<file path="config.mk">
export PLATFORM = asap7
export DESIGN_NAME = tt_um_serial_sum
export DESIGN_NICKNAME = d
export VERILOG_FILES = /design/src/rtl/tt_um_serial_sum.sv
export SDC_FILE = /design/constraint.sdc
export NUM_CORES = 1
export LEC_CHECK = 0
export BUFFER_PORTS_ARGS = -buffer_cell BUFx2_ASAP7_75t_R
export CORE_UTILIZATION = 40
export CORNER = WC
export DETAILED_ROUTE_END_ITERATION = 7
export PLACE_DENSITY_LB_ADDON = 0.08
export SLEW_MARGIN = 20
export SYNTH_ARGS = -nofsm -noshare
export SYNTH_HDL_FRONTEND = slang
export SYNTH_SLANG_ARGS = --single-unit
</file>
<file path="constraint.sdc">
# times in ps, capacitances in fF
create_clock -name clk -period 440 [get_ports clk]
set_input_delay 44 -clock clk [delete_from_list [all_inputs] [get_ports clk]]
set_output_delay 44 -clock clk [all_outputs]
set_load 3 [all_outputs]
</file>
<file path="src/rtl/tt_um_serial_sum.sv">
// Bit-serial WIDTH-bit adder tile: operands arrive LSB first, one bit per strobe,
// and the completed sum is presented in parallel. `SERIAL_SUM_SYNC_EN adds a 2-flop input synchronizer.
module tt_um_serial_sum #(
    parameter int WIDTH = 8
) (
    input  logic       clk,
    input  logic       rst_n,
    input  logic       ena,
    input  logic [7:0] ui_in,
    output logic [7:0] uo_out,
    input  logic [7:0] uio_in,
    output logic [7:0] uio_out,
    output logic [7:0] uio_oe
);

    typedef enum logic [1:0] {IDLE, SHIFT, DONE} state_t;

    // Field order matches ui_in[3:0]: a_bit is bit 0, clear is bit 3.
    typedef struct packed {
        logic clear;
        logic strobe;
        logic b_bit;
        logic a_bit;
    } ctrl_t;

    ctrl_t            in_pre;
    ctrl_t            s0_q, s0_d;
    logic             s1_q, s1_d;
    state_t           state_q, state_d;
    logic [3:0]       count_q, count_d;
    logic             carry_q, carry_d;
    logic [WIDTH-1:0] shreg_q, shreg_d;
    logic [7:0]       uo_q, uo_d;
    logic             carry_out_q, carry_out_d;

    logic             strobe_edge;
    logic             step_cin, step_s, step_c;

`ifdef SERIAL_SUM_SYNC_EN
    logic [1:0][3:0] sync_q;

    always_ff @(posedge clk or negedge rst_n) begin
        if (!rst_n) sync_q <= '0;
        else        sync_q <= {sync_q[0], ui_in[3:0]};
    end

    assign in_pre = ctrl_t'(sync_q[1]);
`else
    assign in_pre = ctrl_t'(ui_in[3:0]);
`endif

    assign strobe_edge = s0_q.strobe & ~s1_q;

    // A new operation (from IDLE or DONE) ignores any carry left from the last one.
    assign step_cin = (state_q == SHIFT) ? carry_q : 1'b0;
    assign step_s   = s0_q.a_bit ^ s0_q.b_bit ^ step_cin;
    assign step_c   = (s0_q.a_bit & s0_q.b_bit) | (step_cin & (s0_q.a_bit ^ s0_q.b_bit));

    always_comb begin
        // NOTE: every _d gets a default first so no path leaves it unassigned (no latches).
        s0_d        = in_pre;
        s1_d        = s0_q.strobe;
        state_d     = state_q;
        count_d     = count_q;
        carry_d     = carry_q;
        shreg_d     = shreg_q;
        uo_d        = uo_q;
        carry_out_d = carry_out_q;

        if (s0_q.clear) begin
            state_d     = IDLE;
            count_d     = '0;
            carry_d     = 1'b0;
            shreg_d     = '0;
            uo_d        = '0;
            carry_out_d = 1'b0;
        end else if (strobe_edge) begin
            shreg_d = {step_s, shreg_q[WIDTH-1:1]};
            carry_d = step_c;
            state_d = SHIFT;
            if (state_q == SHIFT) count_d = count_q + 4'd1;
            else                  count_d = 4'd1;

            if (state_q == SHIFT && count_d == 4'(WIDTH)) begin
                state_d            = DONE;
                uo_d               = '0;
                uo_d[WIDTH-1:0]    = shreg_d;
                carry_out_d        = step_c;
            end
        end
    end

    always_ff @(posedge clk or negedge rst_n) begin
        if (!rst_n) begin
            s0_q        <= '0;
            s1_q        <= 1'b0;
            state_q     <= IDLE;
            count_q     <= '0;
            carry_q     <= 1'b0;
            shreg_q     <= '0;
            uo_q        <= '0;
            carry_out_q <= 1'b0;
        end else begin
            // NOTE: non-blocking so every flop samples pre-edge values regardless of order.
            s0_q        <= s0_d;
            s1_q        <= s1_d;
            state_q     <= state_d;
            count_q     <= count_d;
            carry_q     <= carry_d;
            shreg_q     <= shreg_d;
            uo_q        <= uo_d;
            carry_out_q <= carry_out_d;
        end
    end

    assign uo_out  = uo_q;
    assign uio_out = {5'b0, state_q == SHIFT, state_q == DONE, carry_out_q};
    assign uio_oe  = 8'h07;

    logic unused_inputs;
    assign unused_inputs = &{ena, ui_in[7:4], uio_in, 1'b0};

endmodule

</file>
Word-level counts from Yosys, hierarchy flattened:

Cells that the tools add are included.

* bitwise gates (word level): 7
* eq/ne operators: 3
* $add $sub $neg: 1
* muxes and demuxes: 19
* reduce and logical (&&, ||, !) cells: 4

Operator list (number)
* 8-bit 2-to-1 mux: 5
* 4-bit 2-to-1 mux: 5
* 1-bit 2-to-1 mux: 6
* 2-bit 2-to-1 mux: 3
* 4-bit by 1-bit adder with 4-bit output (second input constant): 1
* 4-bit == test (second input constant): 1
* 2-bit nonzero test: 2
* 1-bit bitwise AND: 3
* 2-bit by 1-bit == test with 1-bit output (second input constant): 1
* 2-bit == test (second input constant): 1
* 2-bit AND reduction: 1
* 1-bit bitwise XOR: 2
* 1-bit logical AND: 1
* 1-bit NOT: 1
* 1-bit OR: 1

* word-level logic and storage cells: 45
* input bits: 19
* flip-flop bits (word level): 29

Longest topological paths before layout:

Gate-level depths: netlist of run 1.

* word-level depth: 9
* depth in mapped cells: 7

Worst setup path before layout of run 1:

Ideal clock, no wire load.

* kind: register to register
* start: reg state_q[0]
* end: reg shreg_q[7]
* setup slack: 80.3 ps
* cell stages (with the launch flop): 8
* data arrival time: 326.4 ps
* cell sequence: DFFASRHQNx1 INVx1 NAND2x1 NOR2x1 FAx1 INVx1 OA211x2 BUFx2

* longest elaborated chain between the ends: 5

RTL lines
* from (decl): RTL line 29 `state_t state_q, state_d;`
* from (signal assigned): RTL line 107 `state_q <= state_d;`
* 2-bit by 1-bit == test with 1-bit output: RTL line 55 `assign step_cin = (state_q == SHIFT) ? carry_q : 1'b0;`
* 1-bit 2-to-1 mux: RTL line 55
* 1-bit bitwise XOR: RTL line 56 `assign step_s = s0_q.a_bit ^ s0_q.b_bit ^ step_cin;`
* 8-bit 2-to-1 mux: RTL line 77 `end else if (strobe_edge) begin`
* 8-bit 2-to-1 mux: RTL line 70 `if (s0_q.clear) begin`
* to (signal assigned): RTL line 110 `shreg_q <= shreg_d;`
* to (decl): RTL line 32 `logic [WIDTH-1:0] shreg_q, shreg_d;`

No other way between the ends. The select of a mux whose other input is x is not followed.
A chain may end at the register's enable or synchronous reset.

Final worst setup path of run 1:

* start: reg count_q[2]
* end: reg carry_out_q

* longest elaborated chain between the ends: 8

RTL lines
* from (decl): RTL line 30 `logic [3:0] count_q, count_d;`
* from (signal assigned): RTL line 108 `count_q <= count_d;`
* 4-bit by 1-bit adder with 4-bit output: RTL line 81 `if (state_q == SHIFT) count_d = count_q + 4'd1;`
* 4-bit 2-to-1 mux: RTL line 81
* 4-bit 2-to-1 mux: RTL line 77
* 4-bit 2-to-1 mux: RTL line 70
* 4-bit == test: RTL line 84 `if (state_q == SHIFT && count_d == 4'(WIDTH)) begin`
* 1-bit logical AND: RTL line 84
* 2-bit nonzero test (no line)
* 2-bit AND reduction (no line)
* to (signal assigned): RTL line 112 `carry_out_q <= carry_out_d;`
* to (decl): RTL line 34 `logic carry_out_q, carry_out_d;`

No other way between the ends. The select of a mux whose other input is x is not followed.

==> results of run 1 <==
## cell usage after synthesis
cell	n	share of area (%)
NAND2x2	1	0.65
NOR3x1	1	0.72
INVx2	1	0.26
BUFx2	27	8.8
AOI211x1	1	0.78
OR3x1	3	1.2
NAND2x1	3	1.2
TIEHIx1	1	0.20
BUFx3	1	0.39
AND4x2	1	0.52
INVx3	9	2.9
FAx1	1	0.92
AOI21x1	3	1.6
OA21x2	5	2.3
INVx1	17	3.3
AO21x1	16	6.3
TIELOx1	1	0.20
BUFx5	1	0.52
AND5x1	1	0.52
AND2x2	3	1.2
AND4x1	1	0.46
AND3x1	2	0.78
NOR2x1	2	0.78
BUFx6f	10	6.5
OA211x2	18	9.4
DFFASRHQNx1	28	48
## state kept, by name (all words and copies together) (netlist names)
signal / cells
carry_q: 1
shreg_q: 7
s0_q: 3
uo_out: 8
s1_q: 1
state_q: 2
carry_out_q: 1
s1_d: 1
count_q: 4
## cells by family after synthesis
group | Yosys count | share of synthesized area [%]
buf+inv | 66 | 22.81
fa+ha+maj | 1 | 0.9150
compound gates | 43 | 20.33
flops | 28 | 47.58
simple gates | 18 | 7.974
other cells | 2 | 0.3922
## metrics by stage
step                instances  total power, W  util, %
floorplan                 197      0.00005481        -
global placement          230      0.00005434    43.15
detailed placement        230      0.00005439    43.15
CTS                       242      0.00007763    44.77
global route              245      0.00008019    45.17
finish                    245      0.00007655    45.17
## tightest hold or removal path, delay by kind of cell
| kind | cells | cell delay [ps] |
|---|---|---|
| buffers and inverters | 3 | 75 |
## layout make-up
| cell class | instances | share of cell area [%] |
|---|---|---|
| clock buffers | 3 | 0.8977 |
| repair buffers | 30 | 8.977 |
| well taps | 54 | 6.463 |
| tie cells | 41 | 7.361 |
| inverters | 27 | 5.984 |
| multi-input cells | 62 | 26.75 |
| flip-flops and latches | 28 | 43.57 |
## what timing repair did
item                      in CTS  in global routing
setup buffers                  0                  0
hold buffers                   9                  3
hold endpoints to repair      32                  3
## worst max-delay path by stage
stage               cells after the start        from          end
finish                                  4  count_q[2]  carry_out_q
global route                            4  state_q[0]   uio_out[2]
CTS                                     4  count_q[2]  carry_out_q
detailed placement                      4  count_q[2]  carry_out_q
global placement                        4  count_q[2]  carry_out_q
floorplan                               7  state_q[0]   shreg_q[7]
## power by group
part / switching [W] / total (W) / leakage (nW) / internal, W
sequential: 0.00000158 / 0.0000404 / 56.0 / 0.0000387
clock: 0.0000164 / 0.0000220 / 2.83 / 0.00000556
combinational: 0.00000905 / 0.0000142 / 178 / 0.00000496
total: 0.0000270 / 0.0000766 / 237 / 0.0000493
## routing by layer
metal	vias to the layer above	wire, um	track usage [%]
M4	16	24	1.896
M6	0	0	0
M3	45	171	10.16
M2	736	139	10.60
M7	-	0	0
M5	0	13	1.837
M1	504	-	-
==> metrics, run 1 <==
Mapped Area 22.31 um2; R2R Setup Slk 51 ps; TritonRoute pass-1 iters 2; Clock Sinks 28; fin crit period 389.2 ps; root buffer cell BUFx2; Least-Margin Pin Slew 211.1 ps; Hold WC Path Type input port to register; RSZ-0062 raised after global routing no; H-tree depth 1; worst path bufs/invs 0; crit-path cells NOR3x1 > AND3x1 > NAND2x2 > OA211x2; RD Place Congestion 0.4860; crit path max-delay cell type DFFASRHQNx1; worst-path fanout max 10; CTS Buf Count 3; GRT Overall Usage 5.017%; Avg Cell Area, Syn 0.1412 um2; Starting DRT DRC Count 27; Worst EP required 493 ps; post-route cell area 24.36 um2; total gr overflow 0; crit start category register; Fill cells 289; worst hold slack 8.934 ps; Vias/cell 5.310; synth unique cells 26; Clock Skews 9.289 ps; Synth Register Bits 28; Worst VDD drop 907.5 uV; CP Class register to register; remaining antenna violation count 0; Leak 236.8 nW; CP Capture Type register; first-pass GRT wire length 567 um; Reg2Reg Depth 4; Peak Freq 2.570 GHz; pwr/cell area 3142 nW/um2; WHS Endpoint s1_d; Core Region 53.93 um2; multi-input logic area 6.517 um2; Tcrit/Tclk final 88.45%; FF-to-FF End carry_out_q; Die Ht 9.467 um; MaxCap Viol Count 0; min-delay src ui_in[2]; worst-skew pair later-pin latency 77 ps; total negative setup slack 0 ps; most frequent cells in the layout BUFx2 (33), TIEHIx1 (31), DFFASRHQNx1 (28); Max transition margin 34.05%; largest net degree at the start of global routing 29; sequential cell area fraction in the yosys report 47.58%; WP data arrival 442 ps; vias in the first global route 1275; synthesis warning total 1; DP Worst Slack 60.19 ps; endpoints failing hold 0; worst hold stages 3; clk buf depth 2; CTS tree done; share of layout cells above drive strength 1 37.17%; WL/cell 1.424 um; Initial Util 41.36%; DRC viols 0; Port-buffer cells 16; CTS clk-pin slew, worst paths 66 ps; fin nets 213; placed cell areas 23.27 um2; Final Worst Setup Slack 50.82 ps; most common cell after layout, fill and taps aside BUFx2; # diodes 0; Gate Count Post-Synth 158; vias 1301; io pins 43; number of cells upsized or downsized after cts 0; status finished clean; row cnt 27; Slowest Stage Delay on Critical Path 127 ps; area grow syn2layout 9.218%; Register Area 10.61 um2; DRT Wirelength 349 um; area of the die 89.62 um2; Max Slew Vio Count 0; reg-to-reg startpoint count_q[2]; Die Wd 9.467 um; Setup Viol. Count Final 0; detailed placer's ending HPWL 232.9 um; Top Family by Delay on Critical Path simple AND/OR/NAND/NOR gates
(Power assumes the default switching activity.)
==> inputs of run 2 (changes only) <==
--- a/config.mk
+++ b/config.mk
@@ -6,10 +6,10 @@
 export NUM_CORES = 1
 export LEC_CHECK = 0
 export BUFFER_PORTS_ARGS = -buffer_cell BUFx2_ASAP7_75t_R
+export CORE_MARGIN = 2
 export CORE_UTILIZATION = 40
 export CORNER = WC
 export DETAILED_ROUTE_END_ITERATION = 7
-export PLACE_DENSITY_LB_ADDON = 0.08
 export SLEW_MARGIN = 20
 export SYNTH_ARGS = -nofsm -noshare
 export SYNTH_HDL_FRONTEND = slang
==> run 2 against run 1 <==
Effect of this change:
- clock power rose by 29%
- largest power group unchanged
- sequential power about the same
- critical endpoint is now uo_out[6]
- sequential cell count did not move
==> metrics, run 2 (synthesis results as in run 1) <==
status finished clean; M2 Track Usage GR 7.260% (-3.3 points); Max transition margin 34.90% (+0.85 points); CP startpoint count_q[2]; reg-to-reg startpoint count_q[2]; crit-path cells NOR3x1 > AND3x1 > NAND2x2 > OA211x2; io pins 43 (unchanged); pwr/cell area 3402 nW/um2 (+8.3%); WP data arrival 443 ps (about the same); Setup Viol. Count Final 0 (unchanged); placed cell areas 23.12 um2 (-0.63%); DRC viols 0 (unchanged); detailed placer's ending HPWL 268.6 um (+15%); RSZ-0062 raised after global routing no; first-pass GRT wire length 588 um (+3.7%); Clock Skews 8.478 ps (-0.8107 ps); Starting DRT DRC Count 27 (unchanged); max reg flops 8 (unchanged); DRT Wirelength 375 um (+7.4%); Core Region 53.93 um2 (unchanged); Hold WC Path Type input port to register; Top Family by Delay on Critical Path simple AND/OR/NAND/NOR gates; vias 1326 (+1.9%); worst hold slack 6.326 ps (-2.608 ps); total negative setup slack 0 ps (unchanged); fin crit period 392.6 ps (+3.438 ps); TritonRoute pass-1 iters 4 (+2); Port-buffer cells 16 (unchanged); most frequent cells in the layout TIEHIx1 (31), BUFx2 (30), DFFASRHQNx1 (28); number of cells upsized or downsized after cts 0 (unchanged); total gr overflow 0 (unchanged); placed insts 228 (-0.87%); area of the die 131.5 um2 (+47%); root buffer cell BUFx2; MaxCap Viol Count 0 (unchanged); worst-path fanout max 10 (unchanged); min-delay src ui_in[2]; Clock Sinks 28 (unchanged); Die Ht 11.47 um (+21%); Peak Freq 2.547 GHz (-0.88%); Max Slew Vio Count 0 (unchanged); M3 usage 6.818% (-3.3 points); crit start category register; CP Capture Type register; Initial Util 41.36% (unchanged); GR peak layer M2; GRT Overall Usage 3.405% (-1.6 points); Slowest Stage Delay on Critical Path 128 ps (about the same); WL/cell 1.543 um (+8.3%); RD Place Congestion 0.5059 (+4.1%); Tcrit/Tclk final 89.23% (+0.78 points); CTS tree done; final cell count without fillers 243 (-0.82%); fin nets 210 (-1.4%); vias in the first global route 1234 (-3.2%); worst path bufs/invs 0 (unchanged); CTS clk-pin slew, worst paths 70 ps (+4 ps); CP Class register to register; Vias/cell 5.457 (+2.8%); worst-skew pair later-pin latency 76 ps (about the same); Worst EP required 490 ps (-3 ps); Worst VDD drop 1189 uV (+31%); remaining antenna violation count 0 (unchanged); # diodes 0 (unchanged); GR Util M4 1.672% (-0.22 points); endpoints failing hold 0 (unchanged); most common cell after layout, fill and taps aside TIEHIx1; area grow syn2layout 9.021%; H-tree depth 1 (unchanged); crit path max-delay cell type DFFASRHQNx1; share of layout cells above drive strength 1 36.51% (-0.66 points); Least-Margin Pin Slew 208.3 ps (-2.727 ps); Die Wd 11.47 um (+21%); clk buf depth 2 (unchanged); CTS Buf Count 3 (unchanged); post-route cell area 24.32 um2 (-0.18%); row cnt 27 (unchanged); largest net degree at the start of global routing 29 (unchanged); Leak 237.2 nW (+0.17%)
==> run 2: worst reg2reg max path: cells and delay by family (launching register included) <==
family           cells  stage delay (ps)
AND/OR/NAND/NOR      3              185
AO/OA/AOI/OAI        1               53
flip-flops           1              128
==> run 2: what timing repair did <==
action / CTS / global route
setup buffers: 0 / 0
hold buffers: 9 / 2
hold endpoints to repair: 32 / 2
==> run 2: layer usage <==
metal / wire length, um / vias to the layer above
M1: - / 499
M2: 141 / 727
M3: 186 / 88
M4: 39 / 12
M5: 7 / 0
M6: 0 / 0
M7: 0 / -
==> run 2: stage by stage <==
stage / util [%] / worst slack (ps) / power (W)
after floorplan: - / 80.33 / 0.00005481
after global placement: 42.88 / 68.47 / 0.00005401
after detailed placement: 42.88 / 67.42 / 0.00005426
after CTS: 44.82 / 45.73 / 0.00008318
after global routing: 45.09 / 32.27 / 0.00008562
final: 45.09 / 47.38 / 0.00008272
==> run 2: cell type report <==
class,instances,area [um2]
Sequential cell,28,10.61
Fill cell,302,29.61
Tie cell,41,1.793
Multi-Input combinational cell,62,6.517
Inverter,27,1.458
Clock buffer,4,0.3937
Timing Repair Buffer,27,1.968
Tap cell,54,1.575
==> run 2: path summary, 6_finish.rpt <==
| kind | to | slack [ps] | cells past startpoint |
|---|---|---|---|
| min in group asynchronous | uo_out[0] | 9 | 2 |
| max | uo_out[6] | 47 | 4 |
| max in group asynchronous | state_q[1] | 381 | 2 |
| min reg2reg | s1_q | 90 | 1 |
| max reg2reg | uo_out[6] | 47 | 4 |
| min | s1_d | 6 | 3 |
==> run 2: power by group <==
part           switching [W]  internal, W
registers         0.00000181    0.0000387
clock network      0.0000168    0.0000115
logic             0.00000892   0.00000471
==> inputs of run 3 (changes only) <==
--- a/config.mk
+++ b/config.mk
@@ -10,6 +10,7 @@
 export CORE_UTILIZATION = 40
 export CORNER = WC
 export DETAILED_ROUTE_END_ITERATION = 7
+export MAX_ROUTING_LAYER = M5
 export SLEW_MARGIN = 20
 export SYNTH_ARGS = -nofsm -noshare
 export SYNTH_HDL_FRONTEND = slang
==> run 3 against run 2 <==
Effect of this change:
- register-to-register slack about the same
- die area stayed put
- total power up 0.14%
- combinational power is essentially flat
- largest cell class unchanged
- largest power group unchanged
==> metrics, run 3 (synthesis results as in run 1) <==
first-pass GRT wire length 588 um (unchanged); R2R Setup Slk 48 ps (about the same); Tcrit/Tclk final 89.11% (-0.12 points); RD Place Congestion 0.5606 (+11%); DRC viols 0 (unchanged); crit start category register; Leak 237.2 nW (unchanged); CTS tree done; Die Wd 11.47 um (unchanged); share of layout cells above drive strength 1 36.51% (unchanged); reg-to-reg startpoint count_q[2]; most frequent cells in the layout TIEHIx1 (31), BUFx2 (30), DFFASRHQNx1 (28); Worst EP required 491 ps (about the same); worst-path fanout max 10 (unchanged); GRT Overall Usage 4.430% (+1.0 points); clk buf depth 2 (unchanged); area grow syn2layout 9.021% (unchanged); largest net degree at the start of global routing 29 (unchanged); Port-buffer cells 16 (unchanged); Max Slew Vio Count 0 (unchanged); Core Region 53.93 um2 (unchanged); Reg2Reg Depth 4 (unchanged); CP Class register to register; total gr overflow 0 (unchanged); Clock Sinks 28 (unchanged); fin nets 210 (unchanged); fin crit period 392.1 ps (-0.5123 ps); vias 1349 (+1.7%); Vias/cell 5.551 (+1.7%); worst hold slack 5.779 ps (-0.5471 ps); number of cells upsized or downsized after cts 0 (unchanged); status finished clean; area of the die 131.5 um2 (unchanged); Max transition margin 34.85% (-0.049 points); DRT Wirelength 371 um (-1.1%); endpoints failing hold 0 (unchanged); most common cell after layout, fill and taps aside TIEHIx1; CTS clk-pin slew, worst paths 71 ps (about the same); H-tree depth 1 (unchanged); detailed placer's ending HPWL 268.6 um (unchanged); Clock Skews 8.127 ps (-0.3514 ps); # diodes 0 (unchanged); worst-skew pair later-pin latency 77 ps (about the same); Die Ht 11.47 um (unchanged); remaining antenna violation count 0 (unchanged); MaxCap Viol Count 0 (unchanged); CP Capture Type register; Setup Viol. Count Final 0 (unchanged); Least-Margin Pin Slew 208.5 ps (+0.1563 ps); FF-to-FF End uo_out[6]; row cnt 27 (unchanged); Starting DRT DRC Count 33 (+22%); total negative setup slack 0 ps (unchanged); WP data arrival 443 ps (about the same); root buffer cell BUFx2; pwr/cell area 3406 nW/um2 (+0.14%); Initial Util 41.36% (unchanged); Peak Freq 2.550 GHz (+0.13%); TritonRoute pass-1 iters 2 (-2); max reg flops 8 (unchanged); RSZ-0062 raised after global routing no; WL/cell 1.527 um (-1.1%); io pins 43 (unchanged); CTS Buf Count 3 (unchanged); Worst VDD drop 1119 uV (-5.9%); vias in the first global route 1231 (-0.24%); Hold WC Path Type input port to async pin
run 3: cell counts in the layout (fill, tap and decap cells not counted):
Identical to the previous run, type by type.
run 3: area by class of cell:
cell class	count	area, um2
Clock buffer	4	0.3937
Fill cell	289	29.61
Inverter	27	1.458
Multi-Input combinational cell	62	6.517
Sequential cell	28	10.61
Tap cell	54	1.575
Tie cell	41	1.793
Timing Repair Buffer	27	1.968
run 3: through the flow:
step            power [W]  util [%]  worst slack [ps]  area (um2)  cells
2_1_floorplan  0.00005481         -             80.33       24.01    197
3_3_place_gp   0.00005401     42.88             68.45       23.12    228
3_5_place_dp   0.00005425     42.88             66.69       23.12    228
4_1_cts        0.00008306     44.82             46.07       24.17    241
5_1_grt        0.00008569     45.09             32.50       24.32    243
6_report       0.00008284     45.09             47.90       24.32    243
run 3: worst max-delay path, cell delays in order, from the launching register on:
cell         delay (ps)
DFFASRHQNx1         128
NOR3x1               49
AND3x1               75
NAND2x2              60
OA211x2              53
run 3: metal layers:
layer,up-vias,routed length [um],track usage [%],share of wire (%)
M1,499,-,-,-
M2,748,136,7.154,37
M3,88,184,6.750,50
M4,14,41,1.791,11
M5,0,9,0.8589,2.4
M6,0,0,-,0
M7,-,0,-,0
run 3: what timing repair did:
| item | CTS | global route |
|---|---|---|
| hold buffers | 9 | 2 |
| hold endpoints to repair | 32 | 2 |
| setup buffers | 0 | 0 |
run 3: worst max-delay path by stage:
| stage | from | end | slack, ps | cells past startpoint |
|---|---|---|---|---|
| final | count_q[2] | uo_out[6] | 48 | 4 |
| after global routing | state_q[0] | uio_out[2] | 32 | 4 |
| after CTS | state_q[0] | uio_out[2] | 46 | 4 |
| after detailed placement | count_q[2] | uo_out[6] | 67 | 4 |
| after global placement | count_q[2] | uo_out[5] | 68 | 4 |
| after floorplan | state_q[0] | shreg_q[7] | 80 | 7 |
run 3: where the power goes:
part           switching [W]  internal [W]  total (W)  leakage, nW
clock              0.0000169     0.0000115  0.0000285         6.13
sequential        0.00000181     0.0000387  0.0000406         56.0
combinational     0.00000888    0.00000471  0.0000138          175
total              0.0000276     0.0000550  0.0000828          237
